[src/rtl/pyc_sync_mem_reader_pkg.sv]
// Shared definitions for the synchronous memory read initiator: read latency,
// credit-counter sizing and response-entry field layout.
package pyc_sync_mem_reader_pkg;

    // Cycles from mem_ren to valid mem_rdata.
    localparam int unsigned RdLatency = 1;

    // Response entry layout: data in the low bits, error flag just above it.
    localparam int unsigned RspDataOff = 0;

    function automatic int unsigned rsp_err_off(int unsigned data_width);
        return data_width;
    endfunction

    // Width able to hold 0..depth inclusive.
    function automatic int unsigned cred_width(int unsigned depth);
        return $clog2(depth + 1);
    endfunction

endpackage

[src/rtl/pyc_sync_mem_reader_if.sv]
// Request, response and memory-port signals of the read initiator.
interface pyc_sync_mem_reader_if #(
    parameter int unsigned ADDR_WIDTH = 64,
    parameter int unsigned DATA_WIDTH = 64
);
    logic                  req_valid;
    logic                  req_ready;
    logic [ADDR_WIDTH-1:0] req_addr;
    logic                  rsp_valid;
    logic                  rsp_ready;
    logic [DATA_WIDTH-1:0] rsp_data;
    logic                  rsp_err;
    logic                  mem_ren;
    logic [ADDR_WIDTH-1:0] mem_raddr;
    logic [DATA_WIDTH-1:0] mem_rdata;

    // Requester plus memory side.
    modport master (
        output req_valid, req_addr, rsp_ready, mem_rdata,
        input  req_ready, rsp_valid, rsp_data, rsp_err, mem_ren, mem_raddr
    );

    // The reader itself.
    modport slave (
        input  req_valid, req_addr, rsp_ready, mem_rdata,
        output req_ready, rsp_valid, rsp_data, rsp_err, mem_ren, mem_raddr
    );
endinterface

[src/rtl/pyc_rsp_fifo.sv]
// Response FIFO with registered head outputs and occupancy; pointers wrap at DEPTH,
// so non-power-of-two depths work. Storage is not reset.
module pyc_rsp_fifo
    import pyc_sync_mem_reader_pkg::*;
#(
    parameter int unsigned DEPTH = 2,
    parameter int unsigned WIDTH = 65
) (
    input  logic                          clk,
    input  logic                          rst,
    input  logic                          push,
    input  logic [WIDTH-1:0]              push_data,
    input  logic                          pop,
    output logic                          out_valid,
    output logic [WIDTH-1:0]              out_data,
    output logic [cred_width(DEPTH)-1:0]  occ
);
    localparam int unsigned CW = cred_width(DEPTH);
    localparam int unsigned IW = (DEPTH > 1) ? $clog2(DEPTH) : 1;

    typedef logic [CW-1:0] ptr_t;

    logic [WIDTH-1:0] store_q [2**IW];
    ptr_t             wr_ptr_q, wr_ptr_d;
    ptr_t             rd_ptr_q, rd_ptr_d;
    ptr_t             occ_q, occ_d;
    logic             valid_q, valid_d;
    logic [WIDTH-1:0] data_q, data_d;

    function automatic ptr_t ptr_inc(ptr_t p);
        return (p == ptr_t'(DEPTH - 1)) ? '0 : p + ptr_t'(1);
    endfunction

    always_comb begin
        wr_ptr_d = push ? ptr_inc(wr_ptr_q) : wr_ptr_q;
        rd_ptr_d = pop ? ptr_inc(rd_ptr_q) : rd_ptr_q;
        occ_d    = occ_q + ptr_t'(push) - ptr_t'(pop);
        valid_d  = (occ_d != '0);
        data_d   = data_q;
        // The new head is the incoming word when it lands on the read slot this edge.
        if (occ_d != '0) begin
            if (push && (wr_ptr_q == rd_ptr_d)) begin
                data_d = push_data;
            end else begin
                data_d = store_q[rd_ptr_d[IW-1:0]];
            end
        end
    end

    always_ff @(posedge clk) begin
        if (push) begin
            store_q[wr_ptr_q[IW-1:0]] <= push_data;
        end
    end

    always_ff @(posedge clk or posedge rst) begin
        if (rst) begin
            wr_ptr_q <= '0;
            rd_ptr_q <= '0;
            occ_q    <= '0;
            valid_q  <= 1'b0;
            data_q   <= '0;
        end else begin
            wr_ptr_q <= wr_ptr_d;
            rd_ptr_q <= rd_ptr_d;
            occ_q    <= occ_d;
            valid_q  <= valid_d;
            data_q   <= data_d;
        end
    end

    assign out_valid = valid_q;
    assign out_data  = data_q;
    assign occ       = occ_q;

endmodule

[src/rtl/pyc_sync_mem_reader.sv]
// Read initiator for a 1-cycle registered-read memory with credit-protected response FIFO.
// Optional range check enabled by defining PYC_MEM_RD_RANGE_CHECK_EN.
module pyc_sync_mem_reader
    import pyc_sync_mem_reader_pkg::*;
#(
    parameter int unsigned ADDR_WIDTH = 64,
    parameter int unsigned DATA_WIDTH = 64,
    parameter int unsigned DEPTH      = 1024,
    parameter int unsigned RSP_DEPTH  = 2
) (
    input logic                   clk,
    input logic                   rst,
    pyc_sync_mem_reader_if.slave  bus
);
    localparam int unsigned CW     = cred_width(RSP_DEPTH);
    localparam int unsigned CW1    = CW + 1;
    localparam int unsigned EW     = DATA_WIDTH + 1;
    localparam int unsigned ErrOff = rsp_err_off(DATA_WIDTH);

`ifdef PYC_MEM_RD_RANGE_CHECK_EN
    localparam bit RangeChk = 1'b1;
`else
    localparam bit RangeChk = 1'b0;
`endif

    logic          inflight_q;
    logic          inflight_err_q;
    logic [CW-1:0] occ;
    logic [CW1-1:0] used;
    logic          req_ready;
    logic          fire;
    logic          pop;
    logic          addr_err;
    logic          head_valid;
    logic [EW-1:0] head;
    logic [EW-1:0] push_entry;

    assign pop = head_valid && bus.rsp_ready;

    // Credits already spoken for, crediting back an entry leaving this cycle.
    assign used      = {1'b0, occ} + CW1'(inflight_q) - CW1'(pop);
    assign req_ready = !rst && (used < CW1'(RSP_DEPTH));
    assign fire      = bus.req_valid && req_ready;

    assign addr_err = RangeChk && (bus.req_addr >= ADDR_WIDTH'(DEPTH));

    assign bus.req_ready = req_ready;
    assign bus.mem_ren   = fire && !addr_err;
    assign bus.mem_raddr = bus.req_addr;

    always_ff @(posedge clk or posedge rst) begin
        if (rst) begin
            inflight_q     <= 1'b0;
            inflight_err_q <= 1'b0;
        end else begin
            inflight_q     <= fire;
            inflight_err_q <= fire && addr_err;
        end
    end

    always_comb begin
        push_entry = '0;
        push_entry[RspDataOff +: DATA_WIDTH] = inflight_err_q ? '0 : bus.mem_rdata;
        push_entry[ErrOff] = inflight_err_q;
    end

    pyc_rsp_fifo #(
        .DEPTH (RSP_DEPTH),
        .WIDTH (EW)
    ) u_rsp_fifo (
        .clk       (clk),
        .rst       (rst),
        .push      (inflight_q),
        .push_data (push_entry),
        .pop       (pop),
        .out_valid (head_valid),
        .out_data  (head),
        .occ       (occ)
    );

    assign bus.rsp_valid = head_valid;
    assign bus.rsp_data  = head[RspDataOff +: DATA_WIDTH];
    assign bus.rsp_err   = head[ErrOff];

endmodule
[src/flat_wrapper.sv]
// flat-port wrapper written by rule: the top's interface ports become plain ports
module pyc_sync_mem_reader_flat import pyc_sync_mem_reader_pkg::*;
#(
    parameter int unsigned ADDR_WIDTH = 64,
    parameter int unsigned DATA_WIDTH = 64,
    parameter int unsigned DEPTH      = 1024,
    parameter int unsigned RSP_DEPTH  = 2
)
  (clk, rst, bus_req_valid, bus_req_addr, bus_rsp_ready, bus_mem_rdata, bus_req_ready, bus_rsp_valid, bus_rsp_data, bus_rsp_err, bus_mem_ren, bus_mem_raddr);
  pyc_sync_mem_reader_if #(.ADDR_WIDTH(ADDR_WIDTH), .DATA_WIDTH(DATA_WIDTH)) bus_i ();
  input logic clk;
  input logic rst;
  input wire logic [$bits(bus_i.req_valid)-1:0] bus_req_valid;
  input wire logic [$bits(bus_i.req_addr)-1:0] bus_req_addr;
  input wire logic [$bits(bus_i.rsp_ready)-1:0] bus_rsp_ready;
  input wire logic [$bits(bus_i.mem_rdata)-1:0] bus_mem_rdata;
  output wire logic [$bits(bus_i.req_ready)-1:0] bus_req_ready;
  output wire logic [$bits(bus_i.rsp_valid)-1:0] bus_rsp_valid;
  output wire logic [$bits(bus_i.rsp_data)-1:0] bus_rsp_data;
  output wire logic [$bits(bus_i.rsp_err)-1:0] bus_rsp_err;
  output wire logic [$bits(bus_i.mem_ren)-1:0] bus_mem_ren;
  output wire logic [$bits(bus_i.mem_raddr)-1:0] bus_mem_raddr;
  assign bus_i.req_valid = bus_req_valid;
  assign bus_i.req_addr = bus_req_addr;
  assign bus_i.rsp_ready = bus_rsp_ready;
  assign bus_i.mem_rdata = bus_mem_rdata;
  assign bus_req_ready = bus_i.req_ready;
  assign bus_rsp_valid = bus_i.rsp_valid;
  assign bus_rsp_data = bus_i.rsp_data;
  assign bus_rsp_err = bus_i.rsp_err;
  assign bus_mem_ren = bus_i.mem_ren;
  assign bus_mem_raddr = bus_i.mem_raddr;
  pyc_sync_mem_reader #(.ADDR_WIDTH(ADDR_WIDTH), .DATA_WIDTH(DATA_WIDTH), .DEPTH(DEPTH), .RSP_DEPTH(RSP_DEPTH)) u_core (.clk(clk), .rst(rst), .bus(bus_i));
endmodule
[config.mk]
export PLATFORM = asap7
export DESIGN_NAME = pyc_sync_mem_reader_flat
export DESIGN_NICKNAME = d
export VERILOG_FILES = /design/src/rtl/pyc_sync_mem_reader_pkg.sv /design/src/rtl/pyc_sync_mem_reader_if.sv /design/src/rtl/pyc_rsp_fifo.sv /design/src/rtl/pyc_sync_mem_reader.sv /design/src/flat_wrapper.sv
export SDC_FILE = /design/constraint.sdc
export NUM_CORES = 1
export LEC_CHECK = 0
export BUFFER_PORTS_ARGS = -buffer_cell BUFx2_ASAP7_75t_R
export CORE_UTILIZATION = 40
export CORNER = WC
export DETAILED_ROUTE_END_ITERATION = 10
export PLACE_DENSITY = 0.71
export SLEW_MARGIN = 20
export SYNTH_ARGS = -nofsm -noshare
export SYNTH_HDL_FRONTEND = slang
export SYNTH_SLANG_ARGS = --single-unit
[constraint.sdc]
# times in ps, capacitances in fF
create_clock -name clk -period 1940 [get_ports clk]
set_clock_uncertainty 20 [all_clocks]
set_input_delay 388 -clock clk [delete_from_list [all_inputs] [get_ports clk]]
set_output_delay 388 -clock clk [all_outputs]
set_load 3 [all_outputs]
[asap7_excerpts/config.mk]
# Some lines of asap7/config.mk
# The design's config.mk overrides what is set with ?=.
export DONT_USE_CELLS          = *x1p*_ASAP7* *xp*_ASAP7*
export DONT_USE_CELLS          += SDF* ICG*
export IO_PLACER_H             ?= M4
export IO_PLACER_V             ?= M5
export PLACE_DENSITY ?= 0.60
export MIN_ROUTING_LAYER       ?= M2
export MIN_CLK_ROUTING_LAYER   ?= M4
export MAX_ROUTING_LAYER       ?= M7
[asap7_excerpts/tech.lef]
# Some lines of asap7/lef/asap7_tech_1x_201209.lef
LAYER M2
  TYPE ROUTING ;
  DIRECTION HORIZONTAL ;
  WIDTH 0.018 ;
  PITCH 0.045 0.036 ;
END M2
LAYER M3
  TYPE ROUTING ;
  DIRECTION VERTICAL ;
  PITCH 0.036 ;
  WIDTH 0.018 ;
END M3
LAYER M4
  TYPE ROUTING ;
  DIRECTION HORIZONTAL ;
  PITCH 0.048 ;
  WIDTH 0.024 ;
END M4
LAYER M5
  TYPE ROUTING ;
  DIRECTION VERTICAL ;
  PITCH 0.048 ;
  WIDTH 0.024 ;
END M5
LAYER M6
  TYPE ROUTING ;
  DIRECTION HORIZONTAL ;
  PITCH 0.064 ;
  WIDTH 0.032 ;
END M6
LAYER M7
  TYPE ROUTING ;
  DIRECTION VERTICAL ;
  PITCH 0.064 ;
  WIDTH 0.032 ;
  TYPE ROUTING ;
  DIRECTION VERTICAL ;
END M7
# Some lines of asap7/lef/asap7sc7p5t_28_R_1x_220121a.lef
SITE asap7sc7p5t
  CLASS CORE ;
  SIZE 0.054 BY 0.270 ;
END asap7sc7p5t
[asap7_excerpts/setRC.tcl]
# Some lines of asap7/setRC.tcl
# Resistance in kohm and capacitance in fF, per um of wire. Final timing uses extracted values instead.
set_layer_rc -layer M2 -resistance 4.62311E-02 -capacitance 1.84542E-01
set_layer_rc -layer M3 -resistance 3.63251E-02 -capacitance 1.53955E-01
set_layer_rc -layer M4 -resistance 2.03083E-02 -capacitance 1.89434E-01
set_layer_rc -layer M5 -resistance 1.93005E-02 -capacitance 1.71593E-01
set_layer_rc -layer M6 -resistance 1.18619E-02 -capacitance 1.76146E-01
set_layer_rc -layer M7 -resistance 1.25311E-02 -capacitance 1.47030E-01
set_wire_rc -signal -resistance 3.23151E-02 -capacitance 1.73323E-01
set_wire_rc -clock -resistance 5.13971E-02 -capacitance 1.44549E-01
[asap7_excerpts/cells.lib]
/* Parts of the Liberty data used for synthesis and timing (excerpt, values as in the source).
   Cells: for some kinds of gate, the type with the most instances after synthesis of run 1. Some
   cells of the worst setup path after layout of run 1 are included. Some of that path's arcs have
   their delay table, in full. Units and nominal conditions, the same in each file, are given once.
   Other cells, attributes and tables are omitted. */
/* asap7/lib/NLDM/asap7sc7p5t_AO_RVT_SS_nldm_211120.lib.gz */
library (asap7sc7p5t_AO_RVT_SS_nldm_211120) {
  delay_model : table_lookup;
  capacitive_load_unit (1,ff);
  leakage_power_unit : "1pW";
  time_unit : "1ps";
  voltage_unit : "1V";
  nom_temperature : 100;
  nom_voltage : 0.63;
  operating_conditions (PVT_0P63V_100C) {
    process : 1;
    temperature : 100;
    voltage : 0.63;
  }
  cell (AO21x1_ASAP7_75t_R) {
    area : 0.08748;
    leakage_power () {
      value : 1595.57;
    }
    pin (Y) {
      direction : output;
      function : "(A1 * A2) + (B)";
      max_capacitance : 46.08;
    }
    pin (A1) {
      direction : input;
      capacitance : 0.514506;
      rise_capacitance : 0.514506;
      fall_capacitance : 0.50706;
    }
    pin (A2) {
      direction : input;
      capacitance : 0.528252;
      rise_capacitance : 0.528014;
      fall_capacitance : 0.528252;
    }
    pin (B) {
      direction : input;
      capacitance : 0.529141;
      rise_capacitance : 0.525341;
      fall_capacitance : 0.529141;
    }
  }
}
/* asap7/lib/NLDM/asap7sc7p5t_INVBUF_RVT_SS_nldm_220122.lib.gz */
library (asap7sc7p5t_INVBUF_RVT_SS_nldm_211120) {
  lu_table_template (delay_template_7x7_x1) {
    variable_1 : input_net_transition;
    variable_2 : total_output_net_capacitance;
  }
  cell (BUFx2_ASAP7_75t_R) {
    area : 0.0729;
    leakage_power () {
      value : 1885.9;
    }
    pin (Y) {
      direction : output;
      function : "A";
      max_capacitance : 92.16;
    }
    pin (A) {
      direction : input;
      capacitance : 0.5065;
      rise_capacitance : 0.5065;
      fall_capacitance : 0.506375;
    }
  }
  cell (BUFx4f_ASAP7_75t_R) {
    area : 0.11664;
    pin (Y) {
      direction : output;
      function : "A";
      max_capacitance : 184.32;
      timing () {
        related_pin : "A";
        timing_sense : positive_unate;
        timing_type : combinational;
        cell_fall (delay_template_7x7_x1) {
          index_1 ("5, 10, 20, 40, 80, 160, 320");
          index_2 ("2.88, 5.76, 11.52, 23.04, 46.08, 92.16, 184.32");
          values ( \
            "26.1504, 30.6915, 38.5073, 52.9436, 81.122, 137.164, 249.021", \
            "27.8293, 32.3854, 40.1994, 54.6388, 82.803, 138.869, 250.723", \
            "31.4615, 36.0107, 43.8242, 58.2815, 86.4843, 142.525, 254.375", \
            "38.3985, 42.9951, 50.8029, 65.0973, 93.2747, 149.293, 261.172", \
            "48.8847, 53.7715, 61.8424, 76.4233, 104.356, 160.37, 272.261", \
            "62.7543, 67.9813, 76.5821, 91.3971, 119.476, 175.221, 286.27", \
            "80.4485, 86.4202, 95.6443, 110.902, 139.19, 195.069, 306.917" \
          );
        }
      }
    }
    pin (A) {
      direction : input;
      capacitance : 0.948612;
      rise_capacitance : 0.948612;
      fall_capacitance : 0.947817;
    }
  }
}
/* asap7/lib/NLDM/asap7sc7p5t_SEQ_RVT_SS_nldm_220123.lib */
library (asap7sc7p5t_SEQ_RVT_SS_nldm_220123) {
  cell (DFFHQNx1_ASAP7_75t_R) {
    area : 0.2916;
    leakage_power () {
      value : 3148.24;
    }
    pin (QN) {
      direction : output;
      function : "IQN";
      max_capacitance : 46.08;
    }
    pin (CLK) {
      direction : input;
      capacitance : 0.446638;
      rise_capacitance : 0.446567;
      fall_capacitance : 0.446638;
    }
    pin (D) {
      direction : input;
      capacitance : 0.524726;
      rise_capacitance : 0.524726;
      fall_capacitance : 0.518657;
    }
    ff (IQN,IQNN) {
      clocked_on : "CLK";
      next_state : "!D";
    }
  }
}
/* asap7/lib/NLDM/asap7sc7p5t_SIMPLE_RVT_SS_nldm_211120.lib.gz */
library (asap7sc7p5t_SIMPLE_RVT_SS_nldm_211120) {
  lu_table_template (delay_template_7x7_x1) {
    variable_1 : input_net_transition;
    variable_2 : total_output_net_capacitance;
  }
  cell (NOR2x1_ASAP7_75t_R) {
    area : 0.08748;
    leakage_power () {
      value : 1352.53;
    }
    pin (Y) {
      direction : output;
      function : "(!A * !B)";
      max_capacitance : 46.08;
    }
    pin (A) {
      direction : input;
      capacitance : 0.940205;
      rise_capacitance : 0.913092;
      fall_capacitance : 0.940205;
    }
    pin (B) {
      direction : input;
      capacitance : 0.955654;
      rise_capacitance : 0.955654;
      fall_capacitance : 0.953931;
    }
  }
  cell (NOR3x1_ASAP7_75t_R) {
    area : 0.16038;
    pin (Y) {
      direction : output;
      function : "(!A * !B * !C)";
      max_capacitance : 46.08;
      timing () {
        related_pin : "B";
        timing_sense : negative_unate;
        timing_type : combinational;
        cell_fall (delay_template_7x7_x1) {
          index_1 ("5, 10, 20, 40, 80, 160, 320");
          index_2 ("0.72, 1.44, 2.88, 5.76, 11.52, 23.04, 46.08");
          values ( \
            "14.367, 18.0384, 25.2198, 39.2766, 67.3111, 123.048, 234.597", \
            "15.9995, 19.7316, 26.9154, 40.9856, 68.9479, 124.771, 236.282", \
            "19.6017, 23.2629, 30.4807, 44.7168, 72.6991, 128.522, 239.86", \
            "26.3265, 30.6084, 38.2149, 52.3979, 80.2559, 136.139, 247.342", \
            "36.0938, 42.0527, 51.9829, 67.6754, 95.5569, 151.123, 262.358", \
            "50.4826, 58.5274, 71.9754, 93.5565, 126.854, 182.256, 293.29", \
            "72.2316, 83.1161, 101.362, 131.093, 176.276, 244.768, 356.81" \
          );
        }
      }
    }
    pin (A) {
      direction : input;
      capacitance : 1.23665;
      rise_capacitance : 1.23665;
      fall_capacitance : 1.23195;
    }
    pin (B) {
      direction : input;
      capacitance : 1.19875;
      rise_capacitance : 1.16281;
      fall_capacitance : 1.19875;
    }
    pin (C) {
      direction : input;
      capacitance : 1.15363;
      rise_capacitance : 1.11065;
      fall_capacitance : 1.15363;
    }
  }
}
# == Yosys cells after proc, flatten, opt, wreduce, memory -nomap -nowiden ==
# Memory sizes are Yosys's and may differ from the RTL's.
# Index checks and enable logic that the tools add are counted.
# classes
reduce_logical,6
n_addsub,6
eq_ne,3
order_cmp,1
n_mux,6
# op_table
cell,n
$mux 65,1
$mux 2,3
$add 2x1->2 const B,2
$eq 2x1->1 const B,2
$logic_and 1x1->1,4
$add 2x1->3,1
$lt 3x2->1 const B,1
$sub 3x1->3,1
$add 2x1->2,1
$eq 2x2->1,1
$mux 1,2
$reduce_bool 2->1,1
$sub 2x1->2,1
$logic_not 1->1,1
# totals
output_inout_bits,132
memories,1
ramBits,128
regBits,73
word_cells,29
# mem_list
name,depth,width,rd,rd_ports_with_merged_regs,wr,line,rtl
u_core.u_rsp_fifo.store_q,2,64,1,0,1,pyc_rsp_fifo.sv:23,logic [WIDTH-1:0] store_q [2**IW];

# == Longest topological paths before layout ==
# Gate-level depths: netlist of run 1.
# depth
depth_word,6
depth_mapped,10
mapped_depth_nobuf,6

# == Hierarchy ==
# Synthesis of run 1 repeated with hierarchy kept, for this count alone.
# unflattened
cells_unflattened,1183
area_unflattened_um2,149.737
# modules_own_cells
mod,area_each_um2,cells_per_inst,seq_area_each_um2,instances
pyc_rsp_fifo,143.205,1103,65.202,1
pyc_sync_mem_reader,6.532,80,0.379,1

# == Least setup slack after synthesis of run 1 ==
# Ideal clock, no wire load.
# synth_timing
kind,input port to output port
from,input port rst
to,output port bus_mem_ren
path_stages,3
t_arrival_ps,945.5
setup_slack_ps,586.5
required_time_ps,1532.0
cell_sequence,INVx1 -> AND4x1 -> AND2x2
# synth_between
elab_chain_len,3
# synth_lines
element,line,rtl
"start, declared",flat_wrapper.sv:12,input logic rst;
$logic_not 1->1,pyc_sync_mem_reader.sv:42,assign req_ready = !rst && (used < CW1'(RSP_DEPTH));
$logic_and 1x1->1,pyc_sync_mem_reader.sv:42,
named net bus_req_ready,flat_wrapper.sv:17,output wire logic [$bits(bus_i.req_ready)-1:0] bus_req_ready;
$logic_and 1x1->1,pyc_sync_mem_reader.sv:43,assign fire = bus.req_valid && req_ready;
"end, declared",flat_wrapper.sv:21,output wire logic [$bits(bus_i.mem_ren)-1:0] bus_mem_ren;
# The timed path passes the listed nets, and every way through them passes these cells.

# == Worst setup path after layout of run 1 ==
# layout_timing
from,input port bus_rsp_ready
to,"register u_core.u_rsp_fifo.data_q[45], in the netlist u_core.u_rsp_fifo.out_data[45]"
# layout_between
elab_chain_len,5
word_cells_on_any_way,8
cone_classes,add/sub: 1; eq/ne: 1; mux: 2; reduce/logical: 3; memory: 1
# layout_lines
element,line,rtl
"start, declared",flat_wrapper.sv:15,input wire logic [$bits(bus_i.rsp_ready)-1:0] bus_rsp_ready;
$logic_and 1x1->1 (*),pyc_sync_mem_reader.sv:38,assign pop = head_valid && bus.rsp_ready;
$mux 2,pyc_rsp_fifo.sv:36,rd_ptr_d = pop ? ptr_inc(rd_ptr_q) : rd_ptr_q;
$eq 2x2->1,pyc_rsp_fifo.sv:42,if (push && (wr_ptr_q == rd_ptr_d)) begin
$logic_and 1x1->1,pyc_rsp_fifo.sv:42,
$mux 65,pyc_rsp_fifo.sv:42,
"end signal, assigned",pyc_rsp_fifo.sv:68,data_q <= data_d;
"end, declared",pyc_rsp_fifo.sv:28,"logic [WIDTH-1:0] data_q, data_d;"
# Every way passes the cells marked *; elsewhere a longest branch is shown, timed or not.
# A chain may end at the register's enable or synchronous reset.

# == Use of the excerpt's cells after synthesis of run 1 ==
# synth_cells_by_type
cell_type,n,area_um2
BUFx2,184,13.414
AO21x1,133,11.635
NOR2x1,133,11.635
DFFHQNx1,128,37.325
BUFx4f,3,0.350
NOR3x1,1,0.160
other types (25),601,78.776
all cells,1183,153.294

# == Cell delays on the worst setup path of the routed design of run 1 ==
# With extracted wires. A load is pins plus wire; the timer also models wire resistance, so a delay can differ from the table's value at that load.
# layout_launch
kind,input port to flip-flop
input_arrival_ps,388.0
# layout_path_arcs
cell_type,arc,edges,input_wire_delay_ps,input_transition_ps,output_load_fF,arc_delay_ps,out_arrival_ps
BUFx2,A->Y,fall->fall,0.1,0.3,4.36,34.6,422.7
INVx1,A->Y,fall->rise,0.5,30.2,3.64,37.9,461.1
OR3x1,C->Y,rise->rise,0.2,59.1,7.23,78.2,539.5
BUFx3,A->Y,rise->rise,0.4,112.2,36.04,121.7,661.6
AND3x1,B->Y,rise->rise,4.1,189.4,16.35,167.0,832.7
NOR3x1,B->Y,rise->fall,1.0,252.5,2.78,87.7,921.3
BUFx4f,A->Y,fall->fall,0.5,87.5,6.72,55.8,977.6
BUFx2,A->Y,fall->fall,1.6,28.3,12.58,61.6,1040.8
BUFx6f,A->Y,fall->fall,1.7,77.1,11.93,52.0,1094.5
BUFx6f,A->Y,fall->fall,5.1,36.0,9.50,39.1,1138.7
OA211x2,A1->Y,fall->fall,5.3,31.0,0.71,51.7,1195.7
# layout_path_end
t_arrival_ps,1195.7
required_time_ps,2029.1
setup_slack_ps,833.4

==> results of run 1 <==
## kinds of logic (layout without fill, tap and decap cells)
kind of cell	Yosys count	count (layout)	synth area share
AO/OA/AOI/OAI	330	330	0.220
AND/OR/NAND/NOR	340	340	0.207
flip-flops	200	200	0.422
other	2	73	0.000571
buffers and inverters	307	269	0.146
XOR/XNOR	4	4	0.00418
## flip-flops by register name (all words and copies together), names as in the netlist
| register | count |
|---|---|
| u_core.u_rsp_fifo.store_q | 128 |
| u_core.u_rsp_fifo.out_data | 64 |
| u_core.u_rsp_fifo.occ | 2 |
| u_core.u_rsp_fifo.rd_ptr_q | 2 |
| u_core.u_rsp_fifo.wr_ptr_q | 2 |
| u_core.inflight_q | 1 |
| u_core.u_rsp_fifo.out_valid | 1 |
## layer usage
metal | share of wire | vias to the layer above | track usage
M4 | 0.11 | 176 | 0.0288
M7 | 0 | - | 0
M2 | 0.37 | 5742 | 0.199
M1 | - | 3885 | -
M3 | 0.46 | 618 | 0.158
M5 | 0.047 | 42 | 0.0264
M6 | 0.011 | 0 | 0.00991
## power by group through the flow
stage / registers, mW / logic [mW] / clock network (mW)
final: 0.215 / 0.306 / 0.0883
after detailed placement: 0.218 / 0.299 / 0
after global placement: 0.217 / 0.296 / 0
after global routing: 0.218 / 0.320 / 0.0917
after CTS: 0.215 / 0.300 / 0.0888
after floorplan: 0.213 / 0.317 / 0
## metrics by stage
step	utilization	total power [mW]	setup WS, ps	std cells
floorplan	-	0.530	586	1254
global placement	0.402	0.513	616	1314
detailed placement	0.404	0.517	604	1316
CTS	0.421	0.604	727	1348
global route	0.427	0.630	823	1360
finish	0.427	0.609	833	1360
## placed cells by master, fill, tap and decap left out
cell	count
BUFx2	144
NOR2x1	133
AO21x1	132
DFFHQNx1	128
INVx1	72
DFFASRHQNx1	72
TIEHIx1	72
OA211x2	66
AND3x1	66
OA21x2	66
NAND2x1	65
OR5x1	64
OAI21x1	63
BUFx10	21
BUFx16f	6
BUFx6f	5
BUFx24	4
BUFx5	4
XOR2x2	3
AND4x1	3
OR3x1	3
AND2x2	3
INVx3	2
INVx5	2
BUFx4f	2
BUFx3	2
AND2x4	1
INVx2	1
OR3x2	1
INVx8	1
AO21x2	1
AO211x2	1
NOR3x1	1
XNOR2x2	1
OAI22x1	1
TIELOx1	1
BUFx4	1
BUFx8	1
INVx6	1
## cells in the mapped netlist
| library cell | n | share of area |
|---|---|---|
| AND2x2 | 3 | 0.0017 |
| AND2x4 | 1 | 0.00095 |
| AND3x1 | 66 | 0.038 |
| AND4x1 | 3 | 0.0020 |
| AO211x2 | 1 | 0.0015 |
| AO21x1 | 133 | 0.076 |
| BUFx12f | 3 | 0.0051 |
| BUFx2 | 184 | 0.088 |
| BUFx3 | 29 | 0.017 |
| BUFx4f | 3 | 0.0023 |
| BUFx5 | 1 | 0.00076 |
| BUFx6f | 12 | 0.011 |
| DFFASRHQNx1 | 72 | 0.18 |
| DFFHQNx1 | 128 | 0.24 |
| INVx1 | 73 | 0.021 |
| INVx2 | 1 | 0.00038 |
| INVx8 | 1 | 0.00095 |
| NAND2x1 | 65 | 0.037 |
| NOR2x1 | 133 | 0.076 |
| NOR3x1 | 1 | 0.0010 |
| OA211x2 | 66 | 0.050 |
| OA21x2 | 66 | 0.044 |
| OAI21x1 | 63 | 0.048 |
| OAI22x1 | 1 | 0.00095 |
| OR3x1 | 3 | 0.0017 |
| OR3x2 | 1 | 0.00067 |
| OR5x1 | 64 | 0.049 |
| TIEHIx1 | 1 | 0.00029 |
| TIELOx1 | 1 | 0.00029 |
| XNOR2x2 | 1 | 0.0010 |
| XOR2x2 | 3 | 0.0031 |
## worst min path at each step
stage                                              start                                        end  slack [ps]
4_1_cts        u_core.u_rsp_fifo.wr_ptr_q[1]$_DFFE_PP0P_  u_core.u_rsp_fifo.wr_ptr_q[1]$_DFFE_PP0P_          73
5_1_grt        u_core.u_rsp_fifo.wr_ptr_q[1]$_DFFE_PP0P_  u_core.u_rsp_fifo.wr_ptr_q[1]$_DFFE_PP0P_          76
3_3_place_gp   u_core.u_rsp_fifo.wr_ptr_q[1]$_DFFE_PP0P_  u_core.u_rsp_fifo.wr_ptr_q[1]$_DFFE_PP0P_          68
6_report       u_core.u_rsp_fifo.wr_ptr_q[1]$_DFFE_PP0P_  u_core.u_rsp_fifo.wr_ptr_q[1]$_DFFE_PP0P_          74
3_5_place_dp   u_core.u_rsp_fifo.wr_ptr_q[1]$_DFFE_PP0P_  u_core.u_rsp_fifo.wr_ptr_q[1]$_DFFE_PP0P_          72
2_1_floorplan  u_core.u_rsp_fifo.wr_ptr_q[1]$_DFFE_PP0P_  u_core.u_rsp_fifo.wr_ptr_q[1]$_DFFE_PP0P_          63
## worst register-to-register path, delay by kind of cell (launching register included)
family | cells | stage delay (ps)
compound gates | 1 | 57
simple gates | 3 | 340
buf+inv | 5 | 340
flops | 1 | 117
## area by class of cell
type	count	area (um^2)
fillers	1819	218
multi-input cells	674	66.3
flip-flops and latches	200	64.6
repair buffers	162	14.2
clock buffers	28	6.12
well taps	144	4.20
inverters	75	3.43
tie cells	73	3.19
clock inverters	4	0.394
==> impl_results.md, run 1 <==
* Distinct cell type count after synthesis at 31
* M4 wire length at 362 um
* Worst VDD drop at 1.68 mV
* Layout Area Growth over Synthesis at 5.95%
* Vias at 10500
* Sequential Power Share at 0.353
* Vias in the first global route at 9332
* Fmax at 904 MHz
* Core footprint at 380 um^2
* Period utilization at 0.570
* Overall die width at 21.6 um
* CTS Buf Count at 17
* RD Place Congestion at 0.529
* Worst min path class: reg2reg
* Total negative slack at 0 ps
* Via/cell ratio at 7.69
* IO Pins at 264
* Post-route design area at 162 um^2
* CTS max path bufs at 2
* Hold Fails Final Rpt at 0
* Max-cap violations at 0
* Seq cells post-synth at 200
* First-pass GRT wire length at 4990 um
* FF-to-FF setup slack at 1055 ps
* Leakage power at 1700 nW
* Clock transition at the registers of the reported paths at 26 ps
* Worst Path Buf+Inv at 7
* CTS tree: built
* Switch share at 0.358
* RR Endpoint: u_core.u_rsp_fifo.out_data[45]$_DFFE_PP0P_
* Post-layout nets at 1335
* Internal power at 0.389 mW
* Drt initial violations at 191
* Die height at 21.6 um
* Grt ovf at 0
* Antenna Cells at 0
* Minimum clock period at 1107 ps
* Detailed-placement wirelength estimate at 2070 um
* Synthesized area at 153 um^2
* Mean area per synthesized cell at 0.130 um^2
* Max Slew Vio Count at 0
* GR Util All Layers at 0.0850
* Warnings, synthesis at 1
* Clk Latency, worst-skew pair at 129 ps
* Critical Path Source Type: primary input
* Setup Fix Bufs, Post-CTS at 0
* Wl on M2 at 1240 um
* Critical path's slowest cell: AND3x1
* Placed inst area at 153 um^2
* Worst setup EP type: flop
* Wire length per cell at 2.45 um
* Slew HR at 0.210
* Psw at 0.218 mW
* Post-CTS sizing at 0
* Clk sink count at 200
* Max stage delay on crit path at 167 ps
* Critical path required time at 2029 ps
* Setup violators final at 0
* Sequential fraction of the synthesis area at 0.422
* CTS Root Cell: BUFx4
* Final routed DRC violation total at 0
* WL final at 3330 um
* Crit Path Max Fanout at 46
* CP Depth at 11
* Worst r2r src: u_core.u_rsp_fifo.out_valid$_DFF_PP0_
* Crit-path leading delay family: buffers and inverters
* Power Density at 3750 mW/mm^2
* Fin Hold WS at 73.6 ps
* Unrepaired setup endpoints after global routing: no
* Crit path to: u_core.u_rsp_fifo.out_data[45]$_DFFE_PP0P_
* Share of cells above drive strength 1 at 0.280
* FF-to-FF path depth at 9
* CP startpoint: bus_rsp_ready
* Hold depth at 1
* Worst slew pin tran at 253 ps
* Status: completed
* Synth Instances at 1183
* Htree depth at 4
* Crit path cell chain: BUFx2 > INVx1 > OR3x1 > BUFx3 > AND3x1 > NOR3x1 > BUFx4f > BUFx2 > BUFx6f > BUFx6f > OA211x2
* WL M3 at 1540 um
* Starting Density at 0.403
* Drt first pass iters at 3
* Row cnt at 72
* Worst Path Arrival at 1196 ps
* Combinational share of power at 0.502
* Post-route ant nets at 0
* Count of buffers from port buffering at 134
* Critical path class: in2reg
* Clock share of power at 0.145
* Largest net degree at the start of global routing at 100
* Hold buffers post-CTS at 0
* Area of the die at 466 um^2
No activity file was read; power rests on OpenSTA's default activity.
==> run 2: changes to the inputs <==
--- a/config.mk
+++ b/config.mk
@@ -5,11 +5,12 @@
 export SDC_FILE = /design/constraint.sdc
 export NUM_CORES = 1
 export LEC_CHECK = 0
+export ABC_AREA = 1
 export BUFFER_PORTS_ARGS = -buffer_cell BUFx2_ASAP7_75t_R
 export CORE_UTILIZATION = 40
 export CORNER = WC
 export DETAILED_ROUTE_END_ITERATION = 10
-export PLACE_DENSITY = 0.71
+export PLACE_DENSITY = 0.74
 export SLEW_MARGIN = 20
 export SYNTH_ARGS = -nofsm -noshare
 export SYNTH_HDL_FRONTEND = slang
==> constraint.sdc (replaced) <==
# times in ps, capacitances in fF
create_clock -name clk -period 935 [get_ports clk]
set_clock_uncertainty 20 [all_clocks]
set_input_delay 187 -clock clk [delete_from_list [all_inputs] [get_ports clk]]
set_output_delay 187 -clock clk [all_outputs]
set_load 3 [all_outputs]
==> run 2 against run 1 <==
  * Hold slack lost 8.4 ps
  * Synthesized cell count down 7.2%
  * First-iteration DRC count shrank 20%
  * Wire length fell by 12%
==> impl_results.md, run 2 <==
* Setup violators final at 0 (unchanged)
* M4 wire length at 256 um (-29%)
* Post-CTS sizing at 0 (unchanged)
* Crit Path Max Fanout at 6 (-87%)
* Post-route ant nets at 0 (unchanged)
* Core footprint at 369 um^2 (-3.0%)
* Ys flop type: DFFHQNx1
* Detailed-placement wirelength estimate at 1800 um (-13%)
* WL M3 at 1330 um (-14%)
* Leakage power at 1710 nW (+0.15%)
* Layout Area Growth over Synthesis at 9.86%
* Grt ovf at 0 (unchanged)
* Worst Path Arrival at 532 ps (-664 ps)
* Power Density at 7860 mW/mm^2 (+110%)
* Unrepaired setup endpoints after global routing: no
* Count of buffers from port buffering at 134 (unchanged)
* Clock transition at the registers of the reported paths at 29 ps (+3 ps)
* Distinct cell type count after synthesis at 23 (-26%)
* Area of the die at 453 um^2 (-2.7%)
* Critical Path Source Type: flop
* Synth top area cells: DFFHQNx1 25%, DFFASRHQNx1 18%, AOI21x1 15%
* Final routed DRC violation total at 0 (unchanged)
* Slew HR at 0.226 (+0.0157)
* Setup ws final at 196 ps (-637 ps)
* Drt first pass iters at 3 (unchanged)
* Vias at 9642 (-7.8%)
* Clk sink count at 200 (unchanged)
* Wl on M2 at 1210 um (-2.3%)
* GR Util All Layers at 0.0803 (-0.00470)
* CTS max path bufs at 2 (unchanged)
* Leading cell type in the layout, fill and taps excluded: AOI21x1
* CTS tree: built
* Minimum clock period at 739 ps
* Max reg flops at 128 (unchanged)
* Yosys top cell by area: DFFHQNx1
* Setup Fix Bufs, Post-CTS at 0 (unchanged)
* WL final at 2940 um (-12%)
* Clk Latency, worst-skew pair at 129 ps (about the same)
* Worst min path class: in2reg
* First-pass GRT wire length at 4720 um (-5.5%)
* Most frequent cells after synthesis: 197 x AOI21x1, 131 x BUFx2, 129 x OA21x2
* IO Pins at 264 (unchanged)
* Asr flop ratio synth at 0.360 (unchanged)
* Warnings, synthesis at 1 (unchanged)
* Fin Hold WS at 65.3 ps (-8.35 ps)
* Cell with the most instances after synthesis: AOI21x1
* Worst slack at placement at 260 ps (-344 ps)
* Worst VDD drop at 2.75 mV (+63%)
* Worst setup EP type: output pin
* CTS Buf Count at 17 (unchanged)
* Most frequent cells in the layout: 197 x AOI21x1, 136 x BUFx2, 129 x OA21x2
* Post-layout nets at 1323 (-0.90%)
* Hold Fails Final Rpt at 0 (unchanged)
* Drt initial violations at 153 (-20%)
* Critical path required time at 728 ps (-1301 ps)
* Seq cells post-synth at 200 (unchanged)
* Fmax at 1350 MHz
* Sequential fraction of the synthesis area at 0.435 (+0.0131)
* Worst slew pin tran at 248 ps (-5.01 ps)
* Synth Instances at 1098 (-7.2%)
* Max-cap violations at 0 (unchanged)
* Mean area per synthesized cell at 0.135 um^2 (+4.5%)
* Period utilization at 0.790
* Hold buffers post-CTS at 0 (unchanged)
* Antenna Cells at 0 (unchanged)
* Share of cells above drive strength 1 at 0.325 (+0.0451)
* CTS Root Cell: BUFx4
* Top-area cell type share of the netlist area at 0.251 (+0.00754)
* Row cnt at 71 (-1.4%)
* Die height at 21.3 um (-1.4%)
* Status: completed
* Largest net degree at the start of global routing at 82 (-18%)
* Overall die width at 21.3 um (-1.4%)
* Htree depth at 4 (unchanged)
* Wire length per cell at 2.18 um (-11%)
* Total negative slack at 0 ps (unchanged)
* Vias in the first global route at 9280 (-0.56%)
* Starting Density at 0.403 (about the same)
* RD Place Congestion at 0.525 (-0.72%)
* Max Slew Vio Count at 0 (unchanged)
* Via/cell ratio at 7.16 (-6.9%)
* Synthesized area at 149 um^2 (-3.0%)
* Critical path class: reg2out
run 2: cell count changes in the layout (fill, tap and decap cells not counted), sizes merged, moves of 15 or more:
cell,before,now
AOI21,0,197
AO21,133,64
AND3,66,0
OA211,66,0
OR5,64,0
AND2,4,67
OA21,66,129
NOR2,133,71
BUF,190,175
run 2: path summary, 6_finish.rpt:
kind	slack, ps	start	cells past startpoint	to
max	196	u_core.inflight_q$_DFF_PP0_	7	bus_mem_ren
min	65	bus_req_valid	2	u_core.inflight_q$_DFF_PP0_
max reg2reg	334	u_core.inflight_q$_DFF_PP0_	8	u_core.u_rsp_fifo.out_data[25]$_DFFE_PP0P_
min reg2reg	75	u_core.u_rsp_fifo.store_q[1][9]$_DFFE_PP_	3	u_core.u_rsp_fifo.out_data[9]$_DFFE_PP0P_
max in group asynchronous	607	rst	3	u_core.u_rsp_fifo.out_data[43]$_DFFE_PP0P_
min in group asynchronous	86	rst	2	u_core.inflight_q$_DFF_PP0_
run 2: power breakdown:
part	switching (mW)	leakage, nW	total [mW]	internal [mW]
Sequential	0.0679	576	0.450	0.382
Combinational	0.359	1000	0.657	0.297
Clock	0.0791	127	0.177	0.0977
run 2: cell families after synthesis:
group | after synthesis | share of synthesized area
compound gates | 458 | 0.334
buf+inv | 225 | 0.102
simple gates | 210 | 0.126
flops | 200 | 0.435
xor+xnor | 3 | 0.00324
other cells | 2 | 0.000588
run 2: metal layers:
layer	GRT usage	share of wire	vias up
M6	0.00193	0.0020	0
M4	0.0293	0.087	206
M5	0.0278	0.047	22
M7	0	0	-
M2	0.188	0.41	5353
M1	-	-	3651
M3	0.149	0.45	410
run 2: area by class of cell:
type	instances	area, um^2
Clock buffer	23	5.16
Clock inverter	9	1.68
Fill cell	1801	205
Inverter	76	3.46
Multi-Input combinational cell	671	68.8
Sequential cell	200	64.6
Tap cell	142	4.14
Tie cell	73	3.19
Timing Repair Buffer	152	12.3
run 2: per-stage QoR:
stage                     std cells  power (mW)  area [um^2]  utilization
after floorplan                1169        1.03          152            -
after global placement         1312        1.10          156        0.423
after detailed placement       1312        1.11          156        0.423
after CTS                      1344        1.28          163        0.442
after global routing           1346        1.34          163        0.443
final                          1346        1.28          163        0.443
run 2: critical path: stages, from the launching register on:
cell	delay, ps
DFFASRHQNx1	145
NAND3x1	72
AOI21x1	47
INVx2	19
NAND2x1	23
AOI21x1	24
AND2x2	35
BUFx2	35
==> run 3: changes to the inputs <==
==> constraint.sdc (replaced) <==
# times in ps, capacitances in fF
create_clock -name clk -period 600 [get_ports clk]
set_clock_uncertainty 20 [all_clocks]
set_input_delay 120 -clock clk [delete_from_list [all_inputs] [get_ports clk]]
set_output_delay 120 -clock clk [all_outputs]
set_load 3 [all_outputs]
==> run 3 against run 2 <==
  * Critical path type unchanged
  * Critical path depth rose by 1
  * Sequential power rose by 56%
  * Critical endpoint unchanged
  * Register-to-register slack got worse by 320 ps
  * Sequential share of layout area fell by 1.4 points
  * Flip-flop and latch count did not move
  * Non-clock buffer count rose by 85
  * Hold slack got worse by 56 ps
  * Clock power rose by 32%
==> impl_results.md, run 3 (synthesized netlist as in run 2, its figures left out) <==
* Worst slew pin tran at 214 ps (-34.3 ps)
* Overall die width at 21.3 um (unchanged)
* Most frequent cells in the layout: 210 x BUFx2, 197 x AOI21x1, 129 x OA21x2
* M4 wire length at 278 um (+8.6%)
* Count of buffers from port buffering at 134 (unchanged)
* First-pass GRT wire length at 4810 um (+2.0%)
* Power Density at 11700 mW/mm^2 (+48%)
* Via/cell ratio at 7.05 (-1.6%)
* Crit path cell chain: BUFx3 > INVx4 > NAND3x2 > XOR2x2 > NAND2x2 > AOI21x1 > AND2x2 > BUFx6f
* WL final at 3010 um (+2.4%)
* Period utilization at 0.997
* Worst Path Arrival at 458 ps (-73 ps)
* Leading cell type in the layout, fill and taps excluded: BUFx2
* Starting Density at 0.403 (unchanged)
* Crit-path leading delay family: flip-flops
* Worst VDD drop at 4.47 mV (+63%)
* Worst Path Buf+Inv at 3 (+1)
* CTS tree: built
* Critical path class: reg2out
* Fmax at 1670 MHz
* Drt first pass iters at 3 (unchanged)
* WL M3 at 1360 um (+2.5%)
* DP Cell Count at 1325 (+0.99%)
* Wire length per cell at 2.10 um (-3.7%)
* GR Util All Layers at 0.0818 (+0.00149)
* Max Slew Vio Count at 0 (unchanged)
* Post-route design area at 169 um^2 (+3.6%)
* Unrepaired setup endpoints after global routing: yes
* Vias at 10100 (+4.6%)
* Crit Path Max Fanout at 4 (-2)
* Fin Hold WS at 9.19 ps (-56.1 ps)
* Drt initial violations at 147 (-3.9%)
* CTS Buf Count at 17 (unchanged)
* Clock transition at the registers of the reported paths at 30 ps (about the same)
* Max reg flops at 128 (unchanged)
* IO Pins at 264 (unchanged)
* Layout Area Growth over Synthesis at 13.8%
* Wl on M2 at 1230 um (+1.9%)
* Status: completed
* Area of the die at 453 um^2 (unchanged)
* Final routed DRC violation total at 0 (unchanged)
* Vias in the first global route at 9559 (+3.0%)
* Critical Path Source Type: flop
* CTS max path bufs at 2 (unchanged)
* Antenna Cells at 0 (unchanged)
* Setup violators final at 0 (unchanged)
* Post-route ant nets at 0 (unchanged)
* Clk sink count at 200 (unchanged)
* Clk Latency, worst-skew pair at 132 ps (+2 ps)
* CTS Root Cell: BUFx4
* Leakage power at 1790 nW (+4.8%)
* Total negative slack at 0 ps (unchanged)
* RD Place Congestion at 0.537 (+2.2%)
* Setup ws final at 1.94 ps (-195 ps)
* Max-cap violations at 0 (unchanged)
* Htree depth at 4 (unchanged)
* Max stage delay on crit path at 88 ps (-57 ps)
* Largest net degree at the start of global routing at 66 (-20%)
* Die height at 21.3 um (unchanged)
* Grt ovf at 0 (unchanged)
* Detailed-placement wirelength estimate at 1900 um (+5.4%)
* Hold Fails Final Rpt at 0 (unchanged)
* FF-to-FF setup slack at 18 ps (-316 ps)
* Worst min path class: in2reg
* Minimum clock period at 598 ps
* Worst setup EP type: output pin
* Critical path's slowest cell: DFFASRHQNx1
* Post-layout nets at 1408 (+6.4%)
* Placed inst area at 157 um^2 (+0.94%)
* Core footprint at 369 um^2 (unchanged)
* Row cnt at 71 (unchanged)
* Finished Layout Cells at 1431 (+6.3%)
* Worst slack at placement at 43.4 ps (-216 ps)
* Share of cells above drive strength 1 at 0.371 (+0.0461)
* Critical path required time at 460 ps (-268 ps)
* Slew HR at 0.333 (+0.107)
[run 3: changes by cell type in the layout (fill, tap and decap cells not counted), moves of 2 or more]
cell | previous run | this run
BUFx3 | 4 | 9
BUFx16f | 2 | 0
BUFx10 | 18 | 16
BUFx2 | 136 | 210
BUFx24 | 3 | 0
BUFx6f | 5 | 11
[run 3: layout make-up]
| class | count | area [um^2] |
|---|---|---|
| tie | 73 | 3.19 |
| clock buffer | 18 | 3.44 |
| sequential | 200 | 64.6 |
| timing repair buffer | 237 | 18.6 |
| inverter | 76 | 3.46 |
| fill | 1797 | 199 |
| multi-input combinational | 671 | 69.0 |
| clock inverter | 14 | 2.65 |
| tap | 142 | 4.14 |
[run 3: repair_timing]
item | CTS | global route
setup endpoints to repair | 2 | 17
cloned | 0 | 0
hold buffers | 44 | 18
resized for setup | 4 | 1
pin swaps | 6 | 4
hold endpoints to repair | 52 | 30
setup buffers | 11 | 1
[run 3: worst register-to-register path, delay by kind of cell (launching register included)]
| kind | cells | stage delay, ps |
|---|---|---|
| buffers and inverters | 8 | 287 |
| flip-flops | 1 | 88 |
| AND/OR/NAND/NOR | 2 | 68 |
| AO/OA/AOI/OAI | 4 | 83 |
[run 3: path summary, 6_finish.rpt]
check,startpoint,end,cells after the start
setup / recovery,u_core.u_rsp_fifo.out_valid$_DFF_PP0_,bus_mem_ren,8
hold / removal,bus_mem_rdata[26],u_core.u_rsp_fifo.out_data[26]$_DFFE_PP0P_,3
setup reg to reg,u_core.inflight_q$_DFF_PP0_,u_core.u_rsp_fifo.out_data[28]$_DFFE_PP0P_,14
hold reg to reg,u_core.u_rsp_fifo.store_q[1][15]$_DFFE_PP_,u_core.u_rsp_fifo.out_data[15]$_DFFE_PP0P_,3
max in group asynchronous,rst,u_core.u_rsp_fifo.out_data[40]$_DFFE_PP0P_,4
min in group asynchronous,rst,u_core.u_rsp_fifo.out_valid$_DFF_PP0_,3
[run 3: where the power goes]
part           switching [mW]  internal (mW)
registers               0.105          0.595
logic                   0.569          0.470
clock network           0.127          0.107
[run 3: per-layer routing]
metal  global-route usage  up-vias  part of all wire
M7                      0        -                 0
M6                0.00193        0            0.0020
M5                 0.0273       22             0.044
M4                 0.0253      210             0.092
M3                  0.151      557              0.45
M2                  0.197     5473              0.41
M1                      -     3820                 -
[run 3: through the flow]
| step | util | power, mW |
|---|---|---|
| 2_1_floorplan | - | 1.61 |
| 3_3_place_gp | 0.427 | 1.72 |
| 3_5_place_dp | 0.427 | 1.74 |
| 4_1_cts | 0.455 | 1.98 |
| 5_1_grt | 0.459 | 2.06 |
| 6_report | 0.459 | 1.97 |
